--- src/rtl/voice_pkg.sv ---
// Shared constants, FSM state encoding and message layout for the voice allocator.
package voice_pkg;

  localparam int VOICES = 4;
  localparam int NOTE_W = 7;
  localparam int AGE_W  = 2;

  localparam logic [1:0] ST_IDLE  = 2'd0;
  localparam logic [1:0] ST_SCAN  = 2'd1;
  localparam logic [1:0] ST_APPLY = 2'd2;

  // Rank operations: ALLOC pushes every other active slot back, TOUCH only those
  // newer than the target (retrigger and steal), RELEASE closes the gap it leaves.
  localparam logic [1:0] OP_NONE    = 2'd0;
  localparam logic [1:0] OP_ALLOC   = 2'd1;
  localparam logic [1:0] OP_TOUCH   = 2'd2;
  localparam logic [1:0] OP_RELEASE = 2'd3;

  typedef struct packed {
    logic              on;
    logic [NOTE_W-1:0] note;
    logic [NOTE_W-1:0] vel;
  } voice_msg_t;

endpackage

--- src/rtl/voice_age_ctrl.sv ---
// Per-slot age ranks (0 = newest); updated in one ce-cycle from an op code and target slot.
module voice_age_ctrl
  import voice_pkg::*;
(
  input  logic                      clk,
  input  logic                      rst,
  input  logic                      ce,
  input  logic [1:0]                op,
  input  logic [1:0]                slot,
  input  logic [VOICES-1:0]         active,
  output logic [VOICES*AGE_W-1:0]   ages
);

  logic [AGE_W-1:0] age_q [VOICES];
  logic [AGE_W-1:0] ref_age;

  assign ref_age = age_q[slot];

  // The target always becomes newest; inactive slots are never touched, so they stay at 0.
  always_ff @(posedge clk or posedge rst) begin
    if (rst) begin
      for (int i = 0; i < VOICES; i++) age_q[i] <= '0;
    end else if (ce && op != OP_NONE) begin
      for (int i = 0; i < VOICES; i++) begin
        if (2'(i) == slot) begin
          age_q[i] <= '0;
        end else if (active[i]) begin
          case (op)
            OP_ALLOC:   age_q[i] <= age_q[i] + 1'b1;
            OP_TOUCH:   if (age_q[i] < ref_age) age_q[i] <= age_q[i] + 1'b1;
            OP_RELEASE: if (age_q[i] > ref_age) age_q[i] <= age_q[i] - 1'b1;
            default:    ;
          endcase
        end
      end
    end
  end

  for (genvar g = 0; g < VOICES; g++) begin : g_pack
    assign ages[g*AGE_W +: AGE_W] = age_q[g];
  end

endmodule

--- src/rtl/voice_alloc.sv ---
// Four-slot polyphonic voice allocator: IDLE -> 4-cycle slot scan -> APPLY, with oldest-voice stealing.
module voice_alloc
  import voice_pkg::*;
#(
  parameter bit RETRIG_EN = 1'b1,
  parameter int SCAN_LEN  = 4
) (
  input  logic              clk,
  input  logic              rst,
  input  logic              ce,
  input  logic              msg_valid,
  output logic              msg_ready,
  input  logic              msg_on,
  input  logic [NOTE_W-1:0] msg_note,
  input  logic [NOTE_W-1:0] msg_vel,
  output logic [NOTE_W-1:0] note_num_0,
  output logic [NOTE_W-1:0] note_num_1,
  output logic [NOTE_W-1:0] note_num_2,
  output logic [NOTE_W-1:0] note_num_3,
  output logic [NOTE_W-1:0] note_vel_0,
  output logic [NOTE_W-1:0] note_vel_1,
  output logic [NOTE_W-1:0] note_vel_2,
  output logic [NOTE_W-1:0] note_vel_3,
  output logic [VOICES-1:0] voice_active,
  output logic              steal
);

  localparam logic [1:0] LAST_IDX = 2'(SCAN_LEN - 1);

  logic [1:0]          state;
  logic [1:0]          idx;
  voice_msg_t          msg_q;
  logic [NOTE_W-1:0]   num_q [VOICES];
  logic [NOTE_W-1:0]   vel_q [VOICES];
  logic [VOICES-1:0]   active_q;
  logic                steal_q;
  logic                match_found, free_found;
  logic [1:0]          match_idx, free_idx, oldest_idx;
  logic [VOICES*AGE_W-1:0] ages;
  logic [AGE_W-1:0]    scan_age;

  logic [1:0]          op, tgt;
  logic                wr_num, wr_vel, set_act, clr_act, do_steal;
  logic [NOTE_W-1:0]   new_vel;

  assign scan_age  = ages[{idx, 1'b0} +: AGE_W];
  assign msg_ready = (state == ST_IDLE);
  assign new_vel   = msg_q.on ? msg_q.vel : '0;

  // Controller: a zero-velocity note-on is folded into a note-off at accept time.
  always_ff @(posedge clk or posedge rst) begin
    if (rst) begin
      state       <= ST_IDLE;
      idx         <= '0;
      msg_q       <= '0;
      match_found <= 1'b0;
      free_found  <= 1'b0;
      match_idx   <= '0;
      free_idx    <= '0;
      oldest_idx  <= '0;
    end else if (ce) begin
      case (state)
        ST_IDLE: begin
          if (msg_valid) begin
            msg_q.on    <= msg_on && (msg_vel != '0);
            msg_q.note  <= msg_note;
            msg_q.vel   <= msg_vel;
            idx         <= '0;
            match_found <= 1'b0;
            free_found  <= 1'b0;
            state       <= ST_SCAN;
          end
        end
        ST_SCAN: begin
          if (active_q[idx]) begin
            if (!match_found && num_q[idx] == msg_q.note) begin
              match_found <= 1'b1;
              match_idx   <= idx;
            end
            if (scan_age == AGE_W'(VOICES - 1)) oldest_idx <= idx;
          end else if (!free_found) begin
            free_found <= 1'b1;
            free_idx   <= idx;
          end
          if (idx == LAST_IDX) state <= ST_APPLY;
          else idx <= idx + 1'b1;
        end
        ST_APPLY: state <= ST_IDLE;
        default:  state <= ST_IDLE;
      endcase
    end
  end

  // Decide the APPLY action from the scan results.
  always_comb begin
    op       = OP_NONE;
    tgt      = match_idx;
    wr_num   = 1'b0;
    wr_vel   = 1'b0;
    set_act  = 1'b0;
    clr_act  = 1'b0;
    do_steal = 1'b0;
    if (state == ST_APPLY) begin
      if (msg_q.on) begin
        if (match_found && RETRIG_EN) begin
          op     = OP_TOUCH;
          wr_vel = 1'b1;
        end else if (free_found) begin
          op      = OP_ALLOC;
          tgt     = free_idx;
          wr_num  = 1'b1;
          wr_vel  = 1'b1;
          set_act = 1'b1;
        end else begin
          op       = OP_TOUCH;
          tgt      = oldest_idx;
          wr_num   = 1'b1;
          wr_vel   = 1'b1;
          do_steal = 1'b1;
        end
      end else if (match_found) begin
        op      = OP_RELEASE;
        wr_vel  = 1'b1;
        clr_act = 1'b1;
      end
    end
  end

  always_ff @(posedge clk or posedge rst) begin
    if (rst) begin
      for (int i = 0; i < VOICES; i++) begin
        num_q[i] <= '0;
        vel_q[i] <= '0;
      end
      active_q <= '0;
      steal_q  <= 1'b0;
    end else if (ce) begin
      if (wr_num)  num_q[tgt]    <= msg_q.note;
      if (wr_vel)  vel_q[tgt]    <= new_vel;
      if (set_act) active_q[tgt] <= 1'b1;
      if (clr_act) active_q[tgt] <= 1'b0;
      steal_q <= do_steal;
    end
  end

  voice_age_ctrl u_age (
    .clk    (clk),
    .rst    (rst),
    .ce     (ce),
    .op     (op),
    .slot   (tgt),
    .active (active_q),
    .ages   (ages)
  );

  assign note_num_0   = num_q[0];
  assign note_num_1   = num_q[1];
  assign note_num_2   = num_q[2];
  assign note_num_3   = num_q[3];
  assign note_vel_0   = vel_q[0];
  assign note_vel_1   = vel_q[1];
  assign note_vel_2   = vel_q[2];
  assign note_vel_3   = vel_q[3];
  assign voice_active = active_q;
  assign steal        = steal_q;

endmodule

--- config.mk ---
export PLATFORM = ihp-sg13g2
export DESIGN_NAME = voice_alloc
export DESIGN_NICKNAME = d
export VERILOG_FILES = /design/src/rtl/voice_pkg.sv /design/src/rtl/voice_age_ctrl.sv /design/src/rtl/voice_alloc.sv
export SDC_FILE = /design/constraint.sdc
export NUM_CORES = 1
export LEC_CHECK = 0
export BUFFER_PORTS_ARGS = -buffer_cell sg13g2_buf_1
export CORE_ASPECT_RATIO = 1.1
export CORE_MARGIN = 35
export CORE_UTILIZATION = 52
export DETAILED_ROUTE_END_ITERATION = 10
export PLACE_DENSITY = 0.78
export SYNTH_ARGS = -nofsm -noshare
export SYNTH_HDL_FRONTEND = slang
export SYNTH_SLANG_ARGS = --single-unit
--- constraint.sdc ---
create_clock -name clk -period 2.1 [get_ports clk]
set_clock_uncertainty 0.2 [all_clocks]
set_input_delay 0 -clock clk [delete_from_list [all_inputs] [get_ports clk]]
set_output_delay 0 -clock clk [all_outputs]
set_load 0.03 [all_outputs]
==> flow_summary.yaml, run 1 <==
power:
  power_density_nw_per_um2: 505
  power_leakage_uw: 0.446
  seqPwrFrac: 0.585
  peakVddDrop_uv: 5450
  switchingPower_uw: 1240
  switching_share: 0.233
  p_int_uw: 4090
  comb_power_share: 0.226
  clock_power_share: 0.188
die:
  dieWidth_um: 196
  n_tap_cell: 0
  start_util: 0.546
  io_pins: 81
  die_h_um: 209
  floorplan.rows: 35
  dieArea_um2: 40900
  core_um2: 16600
timing:
  tightest_slew_ns: 0.354
  timing.slew.headroom: 0.859
  whs_ns: 0.0254
  rsz0062_at_grt: "true"
  fin_ws_ns: 0.101
  period_share: 0.952
  slew_violations: 0
  finalHoldViolations: 0
  max_freq_ghz: 0.500
  setup_viol: 0
  min_period_ns: 2.00
  tns_ns: 0
  drv_fanout: 1
routing:
  ant_nets: 0
  drt_iter0_drc: 196
  dr.pass1.iters: 4
  vias_per_cell: 6.70
  route.detailed.drc: 0
  vias: 4207
  post_drt_wl_per_cell_um: 31.5
  routed_wl_mm: 19.8
yosys:
  ys_ff_latch: 96
  ys_seq_area_frac: 0.518
  yosys.area.top_type_share: 0.518
  synth_fp_nets: 501
  synth_cell_types: 35
  synth_top_area_cell: "dfrbpq_1"
  ys_warn_count: 1
  avgSynthCellArea_um2: 18.8
  syn_inst: 482
  syn_area_um2: 9080
  synth_top_cells_by_area: "dfrbpq_1 (52%), mux2_1 (10%), o21ai_1 (5.2%)"
global_route:
  antenna_found_initial: 0
  grt_use_total: 0.0638
  overflow: 0
  grt_pass1_wl_mm: 29.8
  grt_pass1_vias: 4135
  grt_max_degree: 17
clock_tree:
  htreeDepth: 4
  clock-sinks: 96
  path_clk_slew_ns: 0.04
  cts-buffers-inserted: 17
  cts_tree: "built"
  cts_max_path_buffers: 2
  ctsRootBufferMaster: "buf_4"
  clk_latency_ns: 0.34
critical_path:
  crit_path_top_delay_cell: "or4_1"
  path_max_fanout: 8
  critPathCaptureType: "flip-flop"
  cp-start-kind: "flip-flop"
  max_stage_delay_ns: 0.27
  cpMostUsedCell: "a21o_1"
  worstPathArrival_ns: 2.02
  critPathKind: "reg2reg"
  crit_path_cell_trace: "nor2b_2, a21o_1, buf_2, a21o_1, nand2_1, a22oi_1, a21oi_1, or4_1, nor3_1, a21o_1"
  cp_data_required_time_ns: 2.12
run_status:
  status: "finished, violations left"
  violations: "max-fanout violations"
placement:
  dp_slack_ns: 0.0890
  place_congestion: 0.524
  io_buffers: 80
  dp_hpwl_mm: 15.2
final_layout:
  final_common_cell: "buf_1"
  final_cell_mix: "buf_1 (139), dfrbpq_1 (96), nand2_1 (57), o21ai_1 (52), mux2_1 (50)"
  fill_cells: 809
  syn_to_final_growth_pct: 16.3
  n_antenna_cell: 0
  fin_nets: 649
  layout-drive-gt1-share: 0.0557
flow_run:
  cap_viol_max_count: 0
hold_path:
  hold_path_class: "in2reg"
==> final timing paths <==
| check | depth (start not counted) | start | slack, ns | to |
|---|---|---|---|---|
| max in group asynchronous | 6 | rst | 0.88 | voice_active[2] |
| min in group asynchronous | 3 | rst | 0.19 | u_age.ages[3] |
| worst min register to register | 2 | note_vel_0[1] | 0.08 | note_vel_0[1] |
| worst max-delay path | 10 | state[1] | 0.10 | u_age.ages[6] |
| worst min-delay path | 3 | msg_note[4] | 0.03 | msg_q[11] |
| worst max register to register | 10 | state[1] | 0.10 | u_age.ages[6] |
==> repair_timing <==
action,in CTS,in global routing
hold endpoints to repair,38,1
resized for setup,0,7
hold buffers,25,1
endpoints found under the setup margin,0,10
setup buffers,0,9
==> logic make-up after synthesis <==
family          share of synthesized area
flops                               0.518
compound gates                      0.119
buf+inv                            0.0561
xor+xnor                           0.0176
simple gates                        0.147
mux                                 0.142
==> state kept, by name (all words and copies together) (netlist names), 2 cells and up <==
name / cells
note_num_1: 7
note_vel_0: 7
voice_active: 4
state: 2
note_vel_1: 7
note_num_3: 7
free_idx: 2
note_vel_3: 7
u_age.ages: 8
match_idx: 2
idx: 2
msg_q: 15
note_num_2: 7
note_num_0: 7
note_vel_2: 7
oldest_idx: 2
==> power by group through the flow <==
stage	clock, µW	combinational [µW]	sequential [µW]
after global routing	1090	1290	3150
after global placement	0	1090	3130
after floorplan	0	916	3100
final	1010	1210	3120
after detailed placement	0	1120	3150
after CTS	1030	1190	3120
==> routing by layer <==
metal / track usage / wire length [µm] / vias to the layer above
Metal1: - / - / 2077
Metal2: 0.173 / 11000 / 1971
Metal3: 0.0908 / 7900 / 159
Metal4: 0.000754 / 845 / 0
Metal5: 0 / 0 / -
==> cell usage after synthesis <==
| cell | instances |
|---|---|
| xnor2_1 | 10 |
| mux2_1 | 50 |
| inv_1 | 12 |
| nor2b_1 | 4 |
| or3_1 | 6 |
| or4_1 | 2 |
| o21ai_1 | 52 |
| a22oi_1 | 4 |
| nor2_1 | 20 |
| nand3b_1 | 3 |
| or2_1 | 1 |
| nor2b_2 | 2 |
| nand2b_1 | 8 |
| and4_1 | 1 |
| a21oi_1 | 27 |
| a21o_1 | 15 |
| xor2_1 | 1 |
| nand2_1 | 58 |
| nand2_2 | 1 |
| buf_1 | 30 |
| nor3_2 | 1 |
| nor2_2 | 1 |
| and4_2 | 1 |
| nand3_1 | 13 |
| dfrbpq_1 | 96 |
| mux4_1 | 10 |
| and2_1 | 11 |
| buf_2 | 4 |
| nand4_1 | 3 |
| a221oi_1 | 9 |
| buf_4 | 5 |
| nor4_1 | 4 |
| and3_1 | 4 |
| buf_8 | 5 |
| nor3_1 | 8 |
==> worst max-delay path, delay by kind of cell, from the launching register on <==
| kind | cells | cell delay [ns] |
|---|---|---|
| compound gates | 5 | 0.64 |
| simple gates | 4 | 0.69 |
| buf+inv | 1 | 0.14 |
| flops | 1 | 0.23 |
==> through the flow <==
step           instances   util  total power (µW)  area (µm²)
6_report             628  0.635              5340       10600
5_1_grt              628  0.635              5530       10600
4_1_cts              618  0.628              5340       10400
3_5_place_dp         576  0.580              4270        9650
3_3_place_gp         576  0.580              4220        9650
2_1_floorplan        482      -              4010        9080
==> cell type report <==
cell class | count | area (µm²) | share of cell area
clock buffers | 17 | 392 | 0.0371
inverters | 12 | 65.3 | 0.00619
multi-input cells | 330 | 3890 | 0.369
flip-flops and latches | 96 | 4700 | 0.445
repair buffers | 173 | 1510 | 0.143
Note: power is estimated with default switching activity, not from simulation.
==> inputs of run 2 (changes only) <==
--- a/config.mk
+++ b/config.mk
@@ -8,9 +8,9 @@
 export BUFFER_PORTS_ARGS = -buffer_cell sg13g2_buf_1
 export CORE_ASPECT_RATIO = 1.1
 export CORE_MARGIN = 35
-export CORE_UTILIZATION = 52
+export CORE_UTILIZATION = 56
 export DETAILED_ROUTE_END_ITERATION = 10
-export PLACE_DENSITY = 0.78
+export PLACE_DENSITY = 0.8
 export SYNTH_ARGS = -nofsm -noshare
 export SYNTH_HDL_FRONTEND = slang
 export SYNTH_SLANG_ARGS = --single-unit
==> constraint.sdc (replaced) <==
create_clock -name clk -period 2 [get_ports clk]
set_clock_uncertainty 0.2 [all_clocks]
set_input_delay 0 -clock clk [delete_from_list [all_inputs] [get_ports clk]]
set_output_delay 0 -clock clk [all_outputs]
set_load 0.03 [all_outputs]
==> flow_summary.yaml, run 2 (synthesis results as in run 1) <==
die:
  start_util: 0.584
  n_tap_cell: 0
  core_um2: 15500
  floorplan.rows: 34
  io_pins: 81
  die_h_um: 204
  dieArea_um2: 39000
  dieWidth_um: 191
routing:
  drt_iter0_drc: 367
  routed_wl_mm: 21.3
  vias_per_cell: 6.80
  route.detailed.drc: 0
  dr.pass1.iters: 5
  post_drt_wl_per_cell_um: 33.0
  vias: 4385
  ant_nets: 0
critical_path:
  crit_path_top_delay_cell: "a221oi_1"
  worstPathArrival_ns: 2.02
  crit_family: "compound AO/OA/AOI/OAI gates"
  cp_data_required_time_ns: 2.02
  path_buf_inv: 3
  cp-start-kind: "flip-flop"
  critPathKind: "reg2reg"
  crit_path_cell_trace: "nand3b_1, buf_2, o21ai_1, nand2_1, buf_2, and2_1, a221oi_1, a221oi_1, o21ai_1, buf_1, nand2_1, o21ai_1"
  path_max_fanout: 6
  cpMostUsedCell: "o21ai_1"
  critPathCaptureType: "flip-flop"
  max_stage_delay_ns: 0.22
clock_tree:
  cts_max_path_buffers: 2
  cts-buffers-inserted: 17
  clk_latency_ns: 0.34
  ctsRootBufferMaster: "buf_4"
  path_clk_slew_ns: 0.04
  clock-sinks: 96
  cts_tree: "built"
  htreeDepth: 4
hold_path:
  hold_path_class: "in2reg"
timing:
  timing.slew.headroom: 0.792
  min_period_ns: 2.00
  whs_ns: 0.0216
  drv_fanout: 1
  slew_violations: 0
  tightest_slew_ns: 0.521
  rsz0062_at_grt: "true"
  setup_viol: 0
  tns_ns: 0
  finalHoldViolations: 0
  fin_ws_ns: 0.00248
  max_freq_ghz: 0.501
  period_share: 0.999
flow_run:
  cap_viol_max_count: 0
final_layout:
  layout-drive-gt1-share: 0.0667
  top_register: "msg_q"
  final_common_cell: "buf_1"
  fill_cells: 672
  n_antenna_cell: 0
  fin_nets: 666
  syn_to_final_growth_pct: 18.4
  postLayoutCellArea_um2: 10700
  largest_reg_flops: 15
  final_cell_mix: "buf_1 (150), dfrbpq_1 (93), nand2_1 (56), o21ai_1 (52), mux2_1 (50)"
global_route:
  overflow: 0
  antenna_found_initial: 0
  grt_pass1_wl_mm: 31.2
  grt_use_total: 0.0702
  grt_pass1_vias: 4211
  grt_max_degree: 17
run_status:
  violations: "max-fanout violations"
  status: "finished, violations left"
placement:
  dp_hpwl_mm: 15.6
  dpl_cell_area_um2: 9680
  place_congestion: 0.546
  dp_slack_ns: 0.0266
  io_buffers: 80
power:
  power_density_nw_per_um2: 526
  peakVddDrop_uv: 6530
  finalPower_uw: 5660
  power_leakage_uw: 0.379
==> run 2: cell count changes in the layout (fill, tap and decap cells not counted), sizes merged <==
cell / change
buf: +14
dlygate4sd3: +3
==> run 2: worst paths after layout <==
path,startpoint,to,slack (ns),cells past startpoint
setup reg to reg,state[1],u_age.ages[0],0.002,12
max in group asynchronous,rst,note_num_2[2],0.94,5
hold / removal,msg_note[6],msg_q[13],0.02,3
setup / recovery,state[1],u_age.ages[0],0.002,12
min in group asynchronous,rst,note_vel_3[2],0.10,3
hold reg to reg,note_vel_2[2],note_vel_2[2],0.08,2
==> run 2: power by group <==
group	switching [µW]	total [µW]	internal, µW
clock network	456	1060	604
registers	241	3300	3060
logic	634	1300	667
==> run 2: layout make-up <==
type / instances / area, µm² / share of cell area
multi-input combinational: 330 / 3880 / 0.361
inverter: 12 / 67.1 / 0.00625
timing repair buffer: 190 / 1700 / 0.158
sequential: 96 / 4710 / 0.438
clock buffer: 17 / 392 / 0.0365
==> run 2: through the flow <==
step | std cells | utilization
2_1_floorplan | 482 | -
3_3_place_gp | 578 | 0.622
3_5_place_dp | 578 | 0.622
4_1_cts | 624 | 0.678
5_1_grt | 645 | 0.691
6_report | 645 | 0.691
==> run 2: worst register-to-register path: cells and delay by family, from the launching register on <==
family                 cells  stage delay (ns)
AOI/OAI and AO/OA          5             0.70
buffers and inverters      3             0.38
DFF                        1             0.20
and+or+nand+nor            4             0.41
==> run 2: routing by layer <==
layer	global-route usage	part of all wire	vias up	wire length, µm
Metal1	-	-	2114	-
Metal2	0.190	0.55	2026	11600
Metal5	0	0.0014	-	29
Metal3	0.0992	0.39	241	8260
Metal4	0.000662	0.065	4	1390
==> run 2: what timing repair did <==
item                       4_1_cts  5_1_grt
gates resized for setup          0       15
setup endpoints to repair        0       30
setup buffers                    0       21
hold endpoints to repair        65        0
hold buffers                    29        0
==> inputs of run 3 (changes only) <==
--- a/config.mk
+++ b/config.mk
@@ -5,11 +5,12 @@
 export SDC_FILE = /design/constraint.sdc
 export NUM_CORES = 1
 export LEC_CHECK = 0
-export BUFFER_PORTS_ARGS = -buffer_cell sg13g2_buf_1
+export BUFFER_PORTS_ARGS = -buffer_cell sg13g2_buf_2
 export CORE_ASPECT_RATIO = 1.1
 export CORE_MARGIN = 35
 export CORE_UTILIZATION = 56
 export DETAILED_ROUTE_END_ITERATION = 10
+export MAX_ROUTING_LAYER = Metal4
 export PLACE_DENSITY = 0.8
 export SYNTH_ARGS = -nofsm -noshare
 export SYNTH_HDL_FRONTEND = slang
==> flow_summary.yaml, run 3 (synthesis results as in run 1) <==
clock_tree:
  ctsRootBufferMaster: "buf_4"
  clock-sinks: 96
  htreeDepth: 4
  clk_latency_ns: 0.34
  cts_max_path_buffers: 2
  cts_tree: "built"
  cts-buffers-inserted: 17
  path_clk_slew_ns: 0.04
global_route:
  overflow: 0
  grt_pass1_wl_mm: 30.4
  antenna_found_initial: 0
  grt_max_degree: 17
  grt_pass1_vias: 4180
  grt_use_total: 0.0940
power:
  power_leakage_uw: 0.382
  seqPwrFrac: 0.582
  power_density_nw_per_um2: 528
  switching_share: 0.234
  comb_power_share: 0.231
  p_int_uw: 4300
  clock_power_share: 0.187
  switchingPower_uw: 1310
  peakVddDrop_uv: 5100
critical_path:
  worstPathArrival_ns: 1.99
  max_stage_delay_ns: 0.25
  cp_data_required_time_ns: 2.02
  crit_path_cell_trace: "nand3b_1, or3_2, buf_1, and4_2, and2_1, a21o_1, a221oi_1, o21ai_1, or4_1, nand3_1"
  crit_path_top_delay_cell: "or3_2"
  critPathKind: "reg2reg"
  path_max_fanout: 8
  critPathCaptureType: "flip-flop"
  cp-start-kind: "flip-flop"
  r2r_slack_ns: 0.03
routing:
  drt_iter0_drc: 230
  metal2_length_mm: 11.3
  wl_metal4_um: 987
  ant_nets: 0
  dr.pass1.iters: 4
  vias_per_cell: 6.80
  vias: 4238
  wl_metal3_mm: 8.03
  post_drt_wl_per_cell_um: 32.6
  route.detailed.drc: 0
  routed_wl_mm: 20.3
final_layout:
  fin_nets: 644
  largest_reg_flops: 15
  layout-drive-gt1-share: 0.202
  final_common_cell: "dfrbpq_1"
  syn_to_final_growth_pct: 17.3
  postLayoutCellArea_um2: 10600
  multi_input_area_um2: 3910
  top_register: "msg_q"
  final-seq-area_um2: 4700
  n_antenna_cell: 0
  fill_cells: 696
  final_cell_mix: "dfrbpq_1 (95), buf_2 (91), nand2_1 (56), buf_1 (56), o21ai_1 (52)"
timing:
  period_share: 0.987
  finalHoldViolations: 0
  slew_violations: 0
  timing.slew.headroom: 0.796
  fin_ws_ns: 0.0255
  drv_fanout: 1
  setup_viol: 0
  max_freq_ghz: 0.506
  min_period_ns: 1.97
  tightest_slew_ns: 0.512
placement:
  dp_hpwl_mm: 15.5
  dpl_cell_area_um2: 9810
  io_buffers: 80
  place_congestion: 0.671
  dp_slack_ns: 0.0164
run_status:
  status: "finished, violations left"
  violations: "max-fanout violations"
hold_path:
  hold_path_class: "in2reg"
die:
  dieWidth_um: 191
  floorplan.rows: 34
  io_pins: 81
  die_h_um: 204
  n_tap_cell: 0
  core_um2: 15500
  dieArea_um2: 39000
  start_util: 0.584
flow_run:
  cap_viol_max_count: 0
-- run 3: cell types whose count changed in the layout (fill, tap and decap cells not counted), moves of 2 or more --
cell / before / now
dlygate4sd3_1: 29 / 20
buf_1: 150 / 56
buf_2: 8 / 91
dfrbpq_2: 3 / 1
dfrbpq_1: 93 / 95
buf_8: 18 / 16
-- run 3: per-layer routing --
metal | track usage | part of all wire | up-vias
Metal5 | - | 0 | -
Metal4 | 0.00254 | 0.049 | 0
Metal3 | 0.0953 | 0.39 | 185
Metal2 | 0.184 | 0.56 | 1991
Metal1 | - | - | 2062
-- run 3: what timing repair did --
action	CTS	global route
hold endpoints to repair	53	1
setup buffers	0	9
hold buffers	19	1
gates resized for setup	0	12
setup endpoints to repair	0	25
-- run 3: final timing paths --
kind,end,startpoint,cells past startpoint
setup / recovery,u_age.ages[5],state[0],10
max in group asynchronous,note_vel_0[6],rst,6
min in group asynchronous,msg_q[11],rst,3
hold / removal,msg_q[7],msg_note[0],3
setup reg to reg,u_age.ages[5],state[0],10
hold reg to reg,note_vel_2[4],note_vel_2[4],2
-- run 3: layout make-up --
class                   count  area share
clock buffers              17      0.0368
inverters                  12     0.00630
multi-input cells         330       0.367
flip-flops and latches     96       0.442
repair buffers            168       0.148
-- run 3: stage by stage --
stage                     power [µW]  TNS, ns  cells   util  hold WS (ns)
final                           5620        0    623  0.685        0.0226
after global routing            5820   -0.183    623  0.685        0.0150
after CTS                       5590        0    613  0.676       0.00214
after detailed placement        4520        0    577  0.631      -0.00999
after global placement          4480        0    577  0.631       -0.0110
after floorplan                 4210        0    482      -        -0.101
-- run 3: power by group through the flow --
stage	logic, µW	clock network [µW]	registers [µW]
after floorplan	962	0	3240
after global placement	1200	0	3280
after detailed placement	1230	0	3290
after CTS	1260	1060	3270
after global routing	1380	1130	3300
final	1300	1050	3270
-- run 3: critical path, delay by kind of cell (launching register included) --
| family | cells | cell delay (ns) |
|---|---|---|
| simple gates | 6 | 0.94 |
| compound gates | 3 | 0.42 |
| flops | 1 | 0.21 |
| buf+inv | 1 | 0.10 |
